==> config.mk <==
export PLATFORM = ihp-sg13g2
export DESIGN_NAME = multicycle_control_flat
export DESIGN_NICKNAME = d
export VERILOG_FILES = /design/src/rtl/riscv_pkg.sv /design/src/rtl/multicycle_control_if.sv /design/src/rtl/multicycle_control_decode.sv /design/src/rtl/multicycle_control.sv /design/src/flat_wrapper.sv
export SDC_FILE = /design/constraint.sdc
export NUM_CORES = 1
export LEC_CHECK = 0
export ABC_AREA = 1
export BUFFER_PORTS_ARGS = -buffer_cell sg13g2_buf_4
export CORE_AREA = 30 30 93 96
export CTS_CLUSTER_DIAMETER = 200
export DETAILED_ROUTE_END_ITERATION = 10
export DIE_AREA = 0 0 123 126
export GPL_TIMING_DRIVEN = 0
export SYNTH_ARGS = -nofsm -noshare
export SYNTH_HDL_FRONTEND = slang
export SYNTH_SLANG_ARGS = --single-unit
==> constraint.sdc <==
create_clock -name clk -period 2.5 [get_ports clk]
set_input_delay 0.125 -clock clk [delete_from_list [all_inputs] [get_ports clk]]
set_output_delay 0.125 -clock clk [all_outputs]
set_load 0.02 [all_outputs]
==> src/rtl/riscv_pkg.sv <==
// Shared constants and types for the multicycle RV64 subset control path:
// opcodes, FSM state encodings, aluOp codes, aluSrcB selects, control word.
package riscv_pkg;

    localparam logic [6:0] OP_LD  = 7'b0000011;
    localparam logic [6:0] OP_SD  = 7'b0100011;
    localparam logic [6:0] OP_R   = 7'b0110011;
    localparam logic [6:0] OP_BEQ = 7'b1100011;

    localparam logic [1:0] ALUOP_ADD   = 2'b00;
    localparam logic [1:0] ALUOP_SUB   = 2'b01;
    localparam logic [1:0] ALUOP_FUNCT = 2'b10;

    localparam logic [1:0] ALUSRCB_RS2  = 2'b00;
    localparam logic [1:0] ALUSRCB_FOUR = 2'b01;
    localparam logic [1:0] ALUSRCB_IMM  = 2'b10;

    typedef enum logic [3:0] {
        S_FETCH    = 4'd0,
        S_DECODE   = 4'd1,
        S_MEMADR   = 4'd2,
        S_MEMREAD  = 4'd3,
        S_MEMWB    = 4'd4,
        S_MEMWRITE = 4'd5,
        S_EXECUTE  = 4'd6,
        S_ALUWB    = 4'd7,
        S_BRANCH   = 4'd8,
        S_TRAP     = 4'd9
    } state_t;

    // One control word; every field defaults to 0 in each state.
    typedef struct packed {
        logic       pcWrite;
        logic       pcWriteCond;
        logic       pcSource;
        logic       iorD;
        logic       memRead;
        logic       memWrite;
        logic       irWrite;
        logic       memToReg;
        logic       regWrite;
        logic       aluSrcA;
        logic [1:0] aluSrcB;
        logic [1:0] aluOp;
        logic       instrDone;
        logic       illegal;
    } ctrl_t;

endpackage

==> src/rtl/multicycle_control_if.sv <==
// Bundle between the main control FSM (master) and the datapath (slave).
// memReady handshake: the controller holds memRead or memWrite high in a
// memory state until a cycle in which memReady=1; that cycle completes the
// access and the FSM advances on the following edge. memReady seen in any
// other state has no effect.
interface multicycle_control_if;
    import riscv_pkg::*;

    logic [6:0] opcode;
    logic       memReady;
    logic       pcWrite;
    logic       pcWriteCond;
    logic       pcSource;
    logic       iorD;
    logic       memRead;
    logic       memWrite;
    logic       irWrite;
    logic       memToReg;
    logic       regWrite;
    logic       aluSrcA;
    logic [1:0] aluSrcB;
    logic [1:0] aluOp;
    logic       instrDone;
    logic       illegal;
    logic [3:0] state;

    modport master (
        input  opcode, memReady,
        output pcWrite, pcWriteCond, pcSource, iorD, memRead, memWrite,
               irWrite, memToReg, regWrite, aluSrcA, aluSrcB, aluOp,
               instrDone, illegal, state
    );

    modport slave (
        output opcode, memReady,
        input  pcWrite, pcWriteCond, pcSource, iorD, memRead, memWrite,
               irWrite, memToReg, regWrite, aluSrcA, aluSrcB, aluOp,
               instrDone, illegal, state
    );

endinterface

==> src/rtl/multicycle_control_decode.sv <==
// Purely combinational state -> control word table. memReady only gates
// the FETCH IR/PC load and the store retire pulse.
module multicycle_control_decode
    import riscv_pkg::*;
(
    input  state_t state,
    input  logic   memReady,
    output ctrl_t  ctrl
);

    // Control word lookup; unlisted fields stay 0.
    always_comb begin
        ctrl = '0;
        case (state)
            S_FETCH: begin
                ctrl.memRead  = 1'b1;
                ctrl.iorD     = 1'b0;
                ctrl.aluSrcA  = 1'b0;
                ctrl.aluSrcB  = ALUSRCB_FOUR;
                ctrl.aluOp    = ALUOP_ADD;
                ctrl.pcSource = 1'b0;
                ctrl.irWrite  = memReady;
                ctrl.pcWrite  = memReady;
            end
            S_DECODE: begin
                // PC + imm lands in ALUOut as the branch target.
                ctrl.aluSrcA = 1'b0;
                ctrl.aluSrcB = ALUSRCB_IMM;
                ctrl.aluOp   = ALUOP_ADD;
            end
            S_MEMADR: begin
                ctrl.aluSrcA = 1'b1;
                ctrl.aluSrcB = ALUSRCB_IMM;
                ctrl.aluOp   = ALUOP_ADD;
            end
            S_MEMREAD: begin
                ctrl.memRead = 1'b1;
                ctrl.iorD    = 1'b1;
            end
            S_MEMWB: begin
                ctrl.regWrite  = 1'b1;
                ctrl.memToReg  = 1'b1;
                ctrl.instrDone = 1'b1;
            end
            S_MEMWRITE: begin
                ctrl.memWrite  = 1'b1;
                ctrl.iorD      = 1'b1;
                ctrl.instrDone = memReady;
            end
            S_EXECUTE: begin
                ctrl.aluSrcA = 1'b1;
                ctrl.aluSrcB = ALUSRCB_RS2;
                ctrl.aluOp   = ALUOP_FUNCT;
            end
            S_ALUWB: begin
                ctrl.regWrite  = 1'b1;
                ctrl.memToReg  = 1'b0;
                ctrl.instrDone = 1'b1;
            end
            S_BRANCH: begin
                ctrl.aluSrcA     = 1'b1;
                ctrl.aluSrcB     = ALUSRCB_RS2;
                ctrl.aluOp       = ALUOP_SUB;
                ctrl.pcWriteCond = 1'b1;
                ctrl.pcSource    = 1'b1;
                ctrl.instrDone   = 1'b1;
            end
            S_TRAP: begin
                ctrl.illegal = 1'b1;
            end
            default: begin
                ctrl = '0;
            end
        endcase
    end

endmodule

==> src/rtl/multicycle_control.sv <==
// Moore main control FSM for the multicycle core (ld, sd, add/sub/and/or,
// beq). Holds the state register and next-state logic; outputs come from
// the decode table.
module multicycle_control
    import riscv_pkg::*;
(
    input  logic                 clk,
    input  logic                 reset,
    multicycle_control_if.master bus
);

    state_t state_q;
    state_t state_d;
    ctrl_t  ctrl;

    // State register; reset returns to FETCH from anywhere, including TRAP.
    always_ff @(posedge clk) begin
        if (reset) begin
            state_q <= S_FETCH;
        end else begin
            state_q <= state_d;
        end
    end

    // Next-state logic; TRAP only leaves on reset, bad encodings fall into it.
    always_comb begin
        state_d = state_q;
        case (state_q)
            S_FETCH: begin
                if (bus.memReady) state_d = S_DECODE;
            end
            S_DECODE: begin
                case (bus.opcode)
                    OP_LD, OP_SD: state_d = S_MEMADR;
                    OP_R:         state_d = S_EXECUTE;
                    OP_BEQ:       state_d = S_BRANCH;
                    default:      state_d = S_TRAP;
                endcase
            end
            S_MEMADR: begin
                if (bus.opcode == OP_LD)      state_d = S_MEMREAD;
                else if (bus.opcode == OP_SD) state_d = S_MEMWRITE;
                else                          state_d = S_TRAP;
            end
            S_MEMREAD: begin
                if (bus.memReady) state_d = S_MEMWB;
            end
            S_MEMWB:    state_d = S_FETCH;
            S_MEMWRITE: begin
                if (bus.memReady) state_d = S_FETCH;
            end
            S_EXECUTE:  state_d = S_ALUWB;
            S_ALUWB:    state_d = S_FETCH;
            S_BRANCH:   state_d = S_FETCH;
            S_TRAP:     state_d = S_TRAP;
            default:    state_d = S_TRAP;
        endcase
    end

    multicycle_control_decode u_decode (
        .state    (state_q),
        .memReady (bus.memReady),
        .ctrl     (ctrl)
    );

    assign bus.pcWrite     = ctrl.pcWrite;
    assign bus.pcWriteCond = ctrl.pcWriteCond;
    assign bus.pcSource    = ctrl.pcSource;
    assign bus.iorD        = ctrl.iorD;
    assign bus.memRead     = ctrl.memRead;
    assign bus.memWrite    = ctrl.memWrite;
    assign bus.irWrite     = ctrl.irWrite;
    assign bus.memToReg    = ctrl.memToReg;
    assign bus.regWrite    = ctrl.regWrite;
    assign bus.aluSrcA     = ctrl.aluSrcA;
    assign bus.aluSrcB     = ctrl.aluSrcB;
    assign bus.aluOp       = ctrl.aluOp;
    assign bus.instrDone   = ctrl.instrDone;
    assign bus.illegal     = ctrl.illegal;
    assign bus.state       = state_q;

endmodule

==> src/flat_wrapper.sv <==
// flat-port wrapper written by rule: the top's interface ports become plain ports
module multicycle_control_flat import riscv_pkg::*;
  (clk, reset, bus_opcode, bus_memReady, bus_pcWrite, bus_pcWriteCond, bus_pcSource, bus_iorD, bus_memRead, bus_memWrite, bus_irWrite, bus_memToReg, bus_regWrite, bus_aluSrcA, bus_aluSrcB, bus_aluOp, bus_instrDone, bus_illegal, bus_state);
  multicycle_control_if bus_i ();
  input  logic clk;
  input  logic reset;
  input wire logic [$bits(bus_i.opcode)-1:0] bus_opcode;
  input wire logic [$bits(bus_i.memReady)-1:0] bus_memReady;
  output wire logic [$bits(bus_i.pcWrite)-1:0] bus_pcWrite;
  output wire logic [$bits(bus_i.pcWriteCond)-1:0] bus_pcWriteCond;
  output wire logic [$bits(bus_i.pcSource)-1:0] bus_pcSource;
  output wire logic [$bits(bus_i.iorD)-1:0] bus_iorD;
  output wire logic [$bits(bus_i.memRead)-1:0] bus_memRead;
  output wire logic [$bits(bus_i.memWrite)-1:0] bus_memWrite;
  output wire logic [$bits(bus_i.irWrite)-1:0] bus_irWrite;
  output wire logic [$bits(bus_i.memToReg)-1:0] bus_memToReg;
  output wire logic [$bits(bus_i.regWrite)-1:0] bus_regWrite;
  output wire logic [$bits(bus_i.aluSrcA)-1:0] bus_aluSrcA;
  output wire logic [$bits(bus_i.aluSrcB)-1:0] bus_aluSrcB;
  output wire logic [$bits(bus_i.aluOp)-1:0] bus_aluOp;
  output wire logic [$bits(bus_i.instrDone)-1:0] bus_instrDone;
  output wire logic [$bits(bus_i.illegal)-1:0] bus_illegal;
  output wire logic [$bits(bus_i.state)-1:0] bus_state;
  assign bus_i.opcode = bus_opcode;
  assign bus_i.memReady = bus_memReady;
  assign bus_pcWrite = bus_i.pcWrite;
  assign bus_pcWriteCond = bus_i.pcWriteCond;
  assign bus_pcSource = bus_i.pcSource;
  assign bus_iorD = bus_i.iorD;
  assign bus_memRead = bus_i.memRead;
  assign bus_memWrite = bus_i.memWrite;
  assign bus_irWrite = bus_i.irWrite;
  assign bus_memToReg = bus_i.memToReg;
  assign bus_regWrite = bus_i.regWrite;
  assign bus_aluSrcA = bus_i.aluSrcA;
  assign bus_aluSrcB = bus_i.aluSrcB;
  assign bus_aluOp = bus_i.aluOp;
  assign bus_instrDone = bus_i.instrDone;
  assign bus_illegal = bus_i.illegal;
  assign bus_state = bus_i.state;
  multicycle_control u_core (.clk(clk), .reset(reset), .bus(bus_i));
endmodule
==> impl_metrics.json, run 1 <==
{
  "status": "finished, final reports clean",
  "vdd_drop_max_uv": 2770,
  "hold_ws_ps": 129,
  "max_slew.worst_pin.slew_ps": 187,
  "period_needed_ps": 1100,
  "h-tree-depth": 1,
  "wl_metal2_mm": 1.50,
  "area_growth_pct": 53.1,
  "synth_cell_types": 19,
  "antenna_found_initial": 0,
  "seq_area_frac_synth_pct": 22.1,
  "cp_data_required_time_ps": 2380,
  "drive_above_1_share_pct": 32.0,
  "synth_top_cell_by_area": "dfrbpq_1",
  "setup_tns_ps": 0,
  "die_h_um": 126,
  "fp.coreArea_um2": 4010,
  "cp-end-kind": "primary output",
  "synth-seq-cells": 4,
  "routed_wl_mm": 2.76,
  "n_tap_cell": 0,
  "cts_buffer_depth": 2,
  "drt-wirelength-per-cell_um": 21.6,
  "n_antenna_cell": 0,
  "post-dp-hpwl_mm": 2.49,
  "drv_fanout": 0,
  "post_cts_resized": 0,
  "final_nets": 140,
  "route.metal4.wl_um": 57,
  "drt_iter0_drc": 53,
  "drc_errors": 0,
  "final_hold_viol_count": 0,
  "grt_pass1_vias": 665,
  "reg2reg_depth": 8,
  "power_leakage_nw": 174,
  "first_pass_iters": 4,
  "port_buffers": 29,
  "num_rows": 17,
  "setup_viol": 0,
  "grt_max_degree": 9,
  "cp.arrival_ps": 980,
  "cts_sinks": 4,
  "gp_congestion": 0.541,
  "skew_ps": 3.12,
  "grt_pass1_wl_mm": 4.36,
  "clock-root-buffer": "buf_2",
  "maxCapViolCount": 0,
  "post-cts-setup-buffers": 0,
  "min_path_cells": 2,
  "grt.overflow.total": 0,
  "vias_per_cell": 4.85,
  "ios": 30,
  "clk_latency_ps": 140,
  "slew_viol_final": 0,
  "cts-buffers-inserted": 3,
  "synth_area_um2": 885,
  "path_clk_slew_ps": 30,
  "grt_util_all_layers_pct": 2.58,
  "yosysTopAreaCellShare_pct": 22.1,
  "hold_buffers": 0,
  "start_kind": "register",
  "synthTopCellsByArea": "dfrbpq_1 22%, nand2_1 16%, nor2_1 14%, inv_1 12%, nand2_2 4.9%",
  "largest_register_ffs": 4,
  "syn_avg_cell_area_um2": 9.52,
  "yosys_warnings": 1,
  "finalCritPeriodShare_pct": 44.0,
  "synthCells": 93,
  "rsz0062_at_grt": "no",
  "fp.dieW_um": 123,
  "metal3_length_mm": 1.21,
  "drt.antenna.violating_nets": 0,
  "vias": 621,
  "die_area_um2": 15500,
  "fmax_ghz": 0.909,
  "path_max_fanout": 8,
  "slew_headroom_pct": 92.6,
  "path_class": "register to primary output",
  "cts_tree": "built",
  "start_util_pct": 22.1,
  "hp-class": "input pin to register",
  "power_density_nw_per_um2": 478,
  "post-route-util_pct": 33.8
}
synthesized netlist by cell type:
cell and number:
dfrbpq_1 4, nand3_1 4, inv_1 20, o21ai_1 2, tiehi 1, inv_4 1
nor2_2 3, and2_1 1, nor3_2 1, nor2_1 17, nand2_2 4, nand4_1 3
nor2b_1 3, nand2b_1 1, nand2_1 20, nor3_1 2, buf_1 3, nor4_1 1
a21oi_1 2
worst max-delay path: stages (launching register included):
cell	delay (ps)
dfrbpq_1	240
inv_1	70
nand2_2	90
inv_1	40
nand2_1	80
nor2_1	120
buf_1	100
buf_4	100
kinds of logic after synthesis:
group	Yosys count	share of synthesized area, %
buffers and inverters	24	16.0
DFF	4	22.1
and+or+nand+nor	60	57.0
other	1	0.820
AOI/OAI and AO/OA	4	4.10
final timing paths:
check	startpoint	endpoint	slack [ps]
worst min register to register	u_core.bus.state[0]$_SDFFE_PP0P_	u_core.bus.state[0]$_SDFFE_PP0P_	390
worst min-delay path	reset	u_core.bus.state[3]$_SDFFE_PP0P_	130
worst max register to register	u_core.bus.state[1]$_SDFFE_PP0P_	u_core.bus.state[0]$_SDFFE_PP0P_	1510
worst max-delay path	u_core.bus.state[1]$_SDFFE_PP0P_	bus_pcWrite	1400
stage by stage:
| stage | setup WS, ps | power [mW] | area, µm² | cells |
|---|---|---|---|---|
| after floorplan | 1530 | 0.396 | 907 | 96 |
| after global placement | 1550 | 0.608 | 1330 | 125 |
| after detailed placement | 1510 | 0.620 | 1330 | 125 |
| after CTS | 1380 | 0.664 | 1360 | 128 |
| after global routing | 1270 | 0.706 | 1360 | 128 |
| final | 1400 | 0.649 | 1360 | 128 |
layout make-up:
cell class | instances | area, µm²
plain buffers | 3 | 21.8
clock buffers | 3 | 27.2
fillers | 281 | 2650
inverters | 21 | 120
multi-input cells | 64 | 541
flip-flops and latches | 4 | 196
tie cells | 4 | 29.0
repair buffers | 29 | 421
where the power goes:
part / switching (mW) / internal [mW] / total, mW
Combinational: 0.259 / 0.203 / 0.462
Clock: 0.0174 / 0.0234 / 0.0410
Sequential: 0.0245 / 0.121 / 0.146
Total: 0.301 / 0.347 / 0.649
layout by cell type (no fill, tap or decap):
cell type	netlist	routed
a21oi_1	2	2
and2_1	1	1
buf_1	3	3
buf_2	0	3
buf_4	0	29
dfrbpq_1	4	4
inv_1	20	20
inv_4	1	1
nand2_1	20	20
nand2_2	4	4
nand2b_1	1	1
nand3_1	4	4
nand4_1	3	3
nor2_1	17	17
nor2_2	3	3
nor2b_1	3	3
nor3_1	2	2
nor3_2	1	1
nor4_1	1	1
o21ai_1	2	2
tiehi	1	4
layer usage:
layer	track usage, %	part of all wire (%)	vias up
Metal5	0	0	-
Metal4	0	2.1	0
Metal3	4.19	44	13
Metal2	6.42	54	262
Metal1	-	-	346
No activity file was read; power rests on OpenSTA's default activity.
==> inputs of run 2 (changes only) <==
--- a/config.mk
+++ b/config.mk
@@ -5,7 +5,7 @@
 export SDC_FILE = /design/constraint.sdc
 export NUM_CORES = 1
 export LEC_CHECK = 0
-export ABC_AREA = 1
+export ABC_AREA = 0
 export BUFFER_PORTS_ARGS = -buffer_cell sg13g2_buf_4
 export CORE_AREA = 30 30 93 96
 export CTS_CLUSTER_DIAMETER = 200
==> constraint.sdc (replaced) <==
create_clock -name clk -period 1.1 [get_ports clk]
set_input_delay 0.055 -clock clk [delete_from_list [all_inputs] [get_ports clk]]
set_output_delay 0.055 -clock clk [all_outputs]
set_load 0.02 [all_outputs]
==> run 2 against run 1 <==
Against the previous run: via count is 22% higher; largest cell class is now non-clock buffers; synthesized area is 12% higher; die area stayed put; highest routed layer unchanged; clock skew is 1.0 ps lower.
==> impl_metrics.json, run 2 <==
{
  "status": "finished, final reports clean",
  "h-tree-depth": 1,
  "gp_congestion": 0.515,
  "largest_register_ffs": 4,
  "synth_area_um2": 991,
  "synth_comb_area_leader": "simple AND/OR/NAND/NOR gates",
  "nFillCells": 269,
  "drv_fanout": 0,
  "final_common_cell": "buf_4",
  "grt.overflow.total": 0,
  "drt-wirelength-per-cell_um": 24.7,
  "synth_xor_area_share_pct": 2.93,
  "cp_data_required_time_ps": 1100,
  "vias_per_cell": 5.45,
  "hp-class": "input pin to register",
  "synth_compound_area_share_pct": 21.8,
  "max_slew.worst_pin.slew_ps": 182,
  "drc_errors": 0,
  "power_density_nw_per_um2": 717,
  "die_h_um": 126,
  "setup_ws_ps": 39.5,
  "metal3_length_mm": 1.32,
  "yosys.area_share.simple_pct": 40.8,
  "cts-buffers-inserted": 3,
  "route.metal4.wl_um": 106,
  "fp.dieW_um": 123,
  "reg2reg_from": "u_core.bus.state[0]$_SDFFE_PP0P_",
  "hold_ws_ps": 70.1,
  "drt.antenna.violating_nets": 0,
  "maxCapViolCount": 0,
  "wl_metal2_mm": 2.01,
  "synth-seq-cells": 4,
  "area_growth_pct": 76.6,
  "slew_headroom_pct": 92.7,
  "final_cell_mix": "27 x buf_4, 13 x buf_1, 11 x o21ai_1, 9 x buf_8, 9 x a21oi_1",
  "vias": 757,
  "worst_hold_path.endpoint": "u_core.bus.state[0]$_SDFFE_PP0P_",
  "drt_iter0_drc": 77,
  "ios": 30,
  "path_class": "register to register",
  "fp.coreArea_um2": 4010,
  "synth.mux.area_fraction_pct": 0,
  "hold_buffers": 0,
  "grt_pass1_vias": 720,
  "hold_start": "reset",
  "port_buffers": 29,
  "cts_tree": "built",
  "post-dp-hpwl_mm": 2.65,
  "n_tap_cell": 0,
  "seqCellArea_um2": 201,
  "period_needed_ps": 1060,
  "r2r_end": "u_core.bus.state[1]$_SDFFE_PP0P_",
  "cts_sinks": 4,
  "seq_area_frac_synth_pct": 19.8,
  "synth_top_cell_by_area": "dfrbpq_1",
  "clock-root-buffer": "buf_2",
  "start_kind": "register",
  "antenna_found_initial": 0,
  "critical_path.max_stage_delay_ps": 210,
  "first_pass_iters": 4,
  "min_path_cells": 2,
  "cp-end-kind": "register",
  "final_nets": 151,
  "grt_pass1_wl_mm": 4.88,
  "routed_wl_mm": 3.43,
  "drive_above_1_share_pct": 40.3,
  "cts_buffer_depth": 2,
  "rsz0062_at_grt": "yes",
  "final_hold_viol_count": 0,
  "crit_slowest_cell": "dfrbpq_2",
  "path_clk_slew_ps": 30,
  "yosysTopAreaCellShare_pct": 19.8,
  "place_ws_ps": -107,
  "die_area_um2": 15500,
  "setup_viol": 0,
  "syn_avg_cell_area_um2": 11.0,
  "synth_ff_type": "dfrbpq_1",
  "power_leakage_nw": 155,
  "yosys_warnings": 1,
  "grt_max_degree": 9,
  "multi_input_area_um2": 691,
  "slew_viol_final": 0,
  "yosys.cell_count.top_type": "o21ai_1",
  "grt_util_all_layers_pct": 2.83,
  "reg2reg_depth": 6,
  "num_rows": 17,
  "synthTopCellsByArea": "dfrbpq_1 20%, o21ai_1 10%, a21oi_1 9.2%, nand2b_1 8.2%, nor3_1 6.4%",
  "fmax_ghz": 0.943,
  "synthCells": 90,
  "synth_cell_types": 25,
  "clk_latency_ps": 140,
  "r2r_setup_slack_ps": 40,
  "dp.cells": 127,
  "netlist_top_cells_count": "11 x o21ai_1, 10 x a21oi_1, 9 x nand2b_1",
  "cp_cell_sequence": "buf_16 -> xor2_1 -> inv_2 -> nor3_2 -> nand3_1 -> a221oi_1",
  "instances_no_fill": 139,
  "vdd_drop_max_uv": 3780,
  "n_antenna_cell": 0,
  "start_util_pct": 24.7,
  "path_max_fanout": 8,
  "cp.arrival_ps": 1060,
  "skew_ps": 2.11,
  "finalCritPeriodShare_pct": 96.4
}
-- run 2: area by class of cell --
class | count | share of cell area [%]
repair buffers | 45 | 36.9
clock buffers | 3 | 1.56
multi-input cells | 70 | 39.5
inverters | 5 | 1.66
flip-flops and latches | 4 | 11.5
plain buffers | 8 | 7.16
tie cells | 4 | 1.66
-- run 2: timing repair --
item,4_1_cts,5_1_grt
endpoints found under the hold margin,0,0
setup buffers,4,7
pin swaps,3,6
gates resized for setup,19,11
endpoints found under the setup margin,17,9
-- run 2: how the worst max path moves through the flow --
stage,from,endpoint
finish,u_core.bus.state[0]$_SDFFE_PP0P_,u_core.bus.state[1]$_SDFFE_PP0P_
floorplan,u_core.bus.state[1]$_SDFFE_PP0P_,bus_pcWrite
detailed placement,u_core.bus.state[0]$_SDFFE_PP0P_,u_core.bus.state[1]$_SDFFE_PP0P_
CTS,u_core.bus.state[0]$_SDFFE_PP0P_,bus_instrDone
global route,u_core.bus.state[1]$_SDFFE_PP0P_,u_core.bus.state[1]$_SDFFE_PP0P_
global placement,u_core.bus.state[0]$_SDFFE_PP0P_,u_core.bus.state[1]$_SDFFE_PP0P_
-- run 2: cell families after synthesis --
| kind of cell | after synthesis |
|---|---|
| AO/OA/AOI/OAI | 23 |
| flip-flops | 4 |
| AND/OR/NAND/NOR | 45 |
| buffers and inverters | 15 |
| other | 1 |
| XOR/XNOR | 2 |
-- run 2: worst max-delay path: cells and delay by family (launching register included) --
| kind | cells | cell delay [ps] |
|---|---|---|
| xor gates and xnor gates | 1 | 180 |
| AOI/OAI and AO/OA | 1 | 140 |
| and+or+nand+nor | 2 | 230 |
| buffers and inverters | 2 | 150 |
| DFF | 1 | 210 |
-- run 2: per-layer routing --
layer	vias up	share of wire [%]	GRT usage, %
Metal1	400	-	-
Metal2	329	58	7.65
Metal3	28	38	4.14
Metal4	0	3.1	0
Metal5	-	0	0
-- run 2: stage by stage --
stage	utilization, %	TNS, ps	instance area (µm²)	total power, mW
2_1_floorplan	-	0	1030	0.673
3_3_place_gp	36.1	0	1450	0.973
5_1_grt	43.6	-123	1750	1.34
4_1_cts	40.8	0	1640	1.18
3_5_place_dp	37.0	-288	1480	0.996
6_report	43.6	0	1750	1.25
-- run 2: report_power, final --
group	internal, mW	total (mW)	switching, mW
clock	0.0531	0.0887	0.0355
sequential	0.243	0.271	0.0283
combinational	0.472	0.895	0.422
==> inputs of run 3 (changes only) <==
--- a/config.mk
+++ b/config.mk
@@ -11,7 +11,8 @@
 export CTS_CLUSTER_DIAMETER = 200
 export DETAILED_ROUTE_END_ITERATION = 10
 export DIE_AREA = 0 0 123 126
-export GPL_TIMING_DRIVEN = 0
+export SETUP_SLACK_MARGIN = 0.2
 export SYNTH_ARGS = -nofsm -noshare
 export SYNTH_HDL_FRONTEND = slang
 export SYNTH_SLANG_ARGS = --single-unit
+export TNS_END_PERCENT = 100
==> run 3 against run 2 <==
Against the previous run: maximum frequency up 6.7%; largest power group unchanged; combinational power up 0.9%; clock power up 17%; critical endpoint unchanged; sequential share of layout area about the same; non-clock buffer count up 2; global-route usage about the same; hold slack worse by 13 ps.
==> impl_metrics.json, run 3 (synthesized netlist as in run 2, its figures left out) <==
{
  "start_util_pct": 24.7,
  "seq_power_share_pct": 22.0,
  "setup_viol": 0,
  "slew_headroom_pct": 93.6,
  "fp.coreArea_um2": 4010,
  "post-dp-hpwl_mm": 2.66,
  "instances_no_fill": 142,
  "drv_fanout": 0,
  "path_clk_slew_ps": 30,
  "max_slew.worst_pin.slew_ps": 160,
  "grt_util_all_layers_pct": 2.79,
  "ios": 30,
  "power_mw": 1.29,
  "critical-path-top-delay-family": "compound AO/OA/AOI/OAI gates",
  "status": "finished, final reports clean",
  "fin_area_um2": 1770,
  "drt_iter0_drc": 36,
  "cts-buffers-inserted": 3,
  "setup_tns_ps": 0,
  "crit_slowest_cell": "dfrbpq_2",
  "slew_viol_final": 0,
  "cts_tree": "built",
  "final_nets": 153,
  "gp_congestion": 0.533,
  "skew_ps": 3.25,
  "place_area_um2": 1420,
  "drt-wirelength-per-cell_um": 24.0,
  "first_pass_iters": 4,
  "grt.overflow.total": 0,
  "power_density_nw_per_um2": 731,
  "final_hold_viol_count": 0,
  "hp-class": "input pin to register",
  "cp_data_required_time_ps": 1100,
  "cp-end-kind": "register",
  "n_antenna_cell": 0,
  "routed_wl_mm": 3.40,
  "clock-root-buffer": "buf_2",
  "power_frac_comb_pct": 69.9,
  "grt_max_degree": 9,
  "final_cell_mix": "26 x buf_4, 16 x buf_1, 11 x o21ai_1, 10 x buf_8, 9 x nand2b_1",
  "cts_buffer_depth": 2,
  "maxCapViolCount": 0,
  "drc_errors": 0,
  "grt_pass1_wl_mm": 4.86,
  "hold_ws_ps": 57.3,
  "n_tap_cell": 0,
  "pwr-share-clk_pct": 8.1,
  "start_kind": "register",
  "final_common_cell": "buf_4",
  "dp.cells": 122,
  "power_leakage_nw": 155,
  "fp.dieW_um": 123,
  "die_h_um": 126,
  "period_needed_ps": 994,
  "cp_cell_sequence": "buf_8 -> nand2b_1 -> o21ai_1 -> a21oi_1 -> or2_1 -> a221oi_1",
  "rsz0062_at_grt": "yes",
  "largest_register_ffs": 4,
  "die_area_um2": 15500,
  "finalCritPeriodShare_pct": 90.4,
  "clk_latency_ps": 140,
  "crit_buf_inv": 1,
  "grt_pass1_vias": 739,
  "critical_path.max_stage_delay_ps": 230,
  "p_sw_share_pct": 38.8,
  "path_class": "register to register",
  "fmax_ghz": 1.01,
  "vias_per_cell": 5.27,
  "cp.arrival_ps": 990,
  "port_buffers": 29,
  "nFillCells": 259,
  "hold_buffers": 0,
  "p_switching_uw": 501,
  "area_growth_pct": 78.4,
  "path_max_fanout": 7,
  "drt.antenna.violating_nets": 0,
  "vdd_drop_max_uv": 3990,
  "cts_sinks": 4,
  "p_int_uw": 791,
  "drive_above_1_share_pct": 44.4,
  "h-tree-depth": 1,
  "num_rows": 17,
  "vias": 749,
  "antenna_found_initial": 0
}
[run 3: changes by cell type in the layout (fill, tap and decap cells not counted), moves of 2 or more]
cell     previous run  this run
nand2_2             0         2
buf_1              13        16
nand2_1             7         5
inv_1               4         2
inv_2               1         3
[run 3: layout make-up]
type	count	area [µm²]	area share (%)
clock buffer	4	34.5	1.95
inverter	5	32.7	1.85
multi-input combinational	70	709	40.1
sequential	4	203	11.5
tie	4	29.0	1.64
timing repair buffer	55	758	42.9
[run 3: through the flow]
stage / util (%) / worst slack (ps)
after floorplan: - / 40.3
after global placement: 35.4 / 118
after detailed placement: 35.4 / 83.6
after CTS: 39.5 / 148
after global routing: 44.1 / 58.7
final: 44.1 / 106
[run 3: final timing paths]
kind | cells past startpoint | end | startpoint | slack (ps)
min | 2 | u_core.bus.state[0]$_SDFFE_PP0P_ | reset | 60
min reg2reg | 2 | u_core.bus.state[2]$_SDFFE_PP0P_ | u_core.bus.state[0]$_SDFFE_PP0P_ | 440
max | 6 | u_core.bus.state[1]$_SDFFE_PP0P_ | u_core.bus.state[0]$_SDFFE_PP0P_ | 110
max reg2reg | 6 | u_core.bus.state[1]$_SDFFE_PP0P_ | u_core.bus.state[0]$_SDFFE_PP0P_ | 110
[run 3: routing by layer]
layer / vias up / wire, µm / track usage (%)
Metal1: 401 / - / -
Metal2: 333 / 1960 / 7.38
Metal3: 15 / 1370 / 4.19
Metal4: 0 / 74 / 0
Metal5: - / 0 / 0
[run 3: power by group through the flow]
stage	combinational, mW	clock (mW)	sequential (mW)
global placement	0.681	0	0.278
finish	0.903	0.104	0.284
CTS	0.768	0.105	0.281
global route	0.970	0.113	0.290
detailed placement	0.685	0	0.280
floorplan	0.408	0	0.278
[run 3: timing repair]
action | CTS | global route
pin swaps | 6 | 7
setup endpoints to repair | 17 | 20
gates resized for setup | 14 | 22
cloned | 0 | 0
setup buffers | 10 | 6
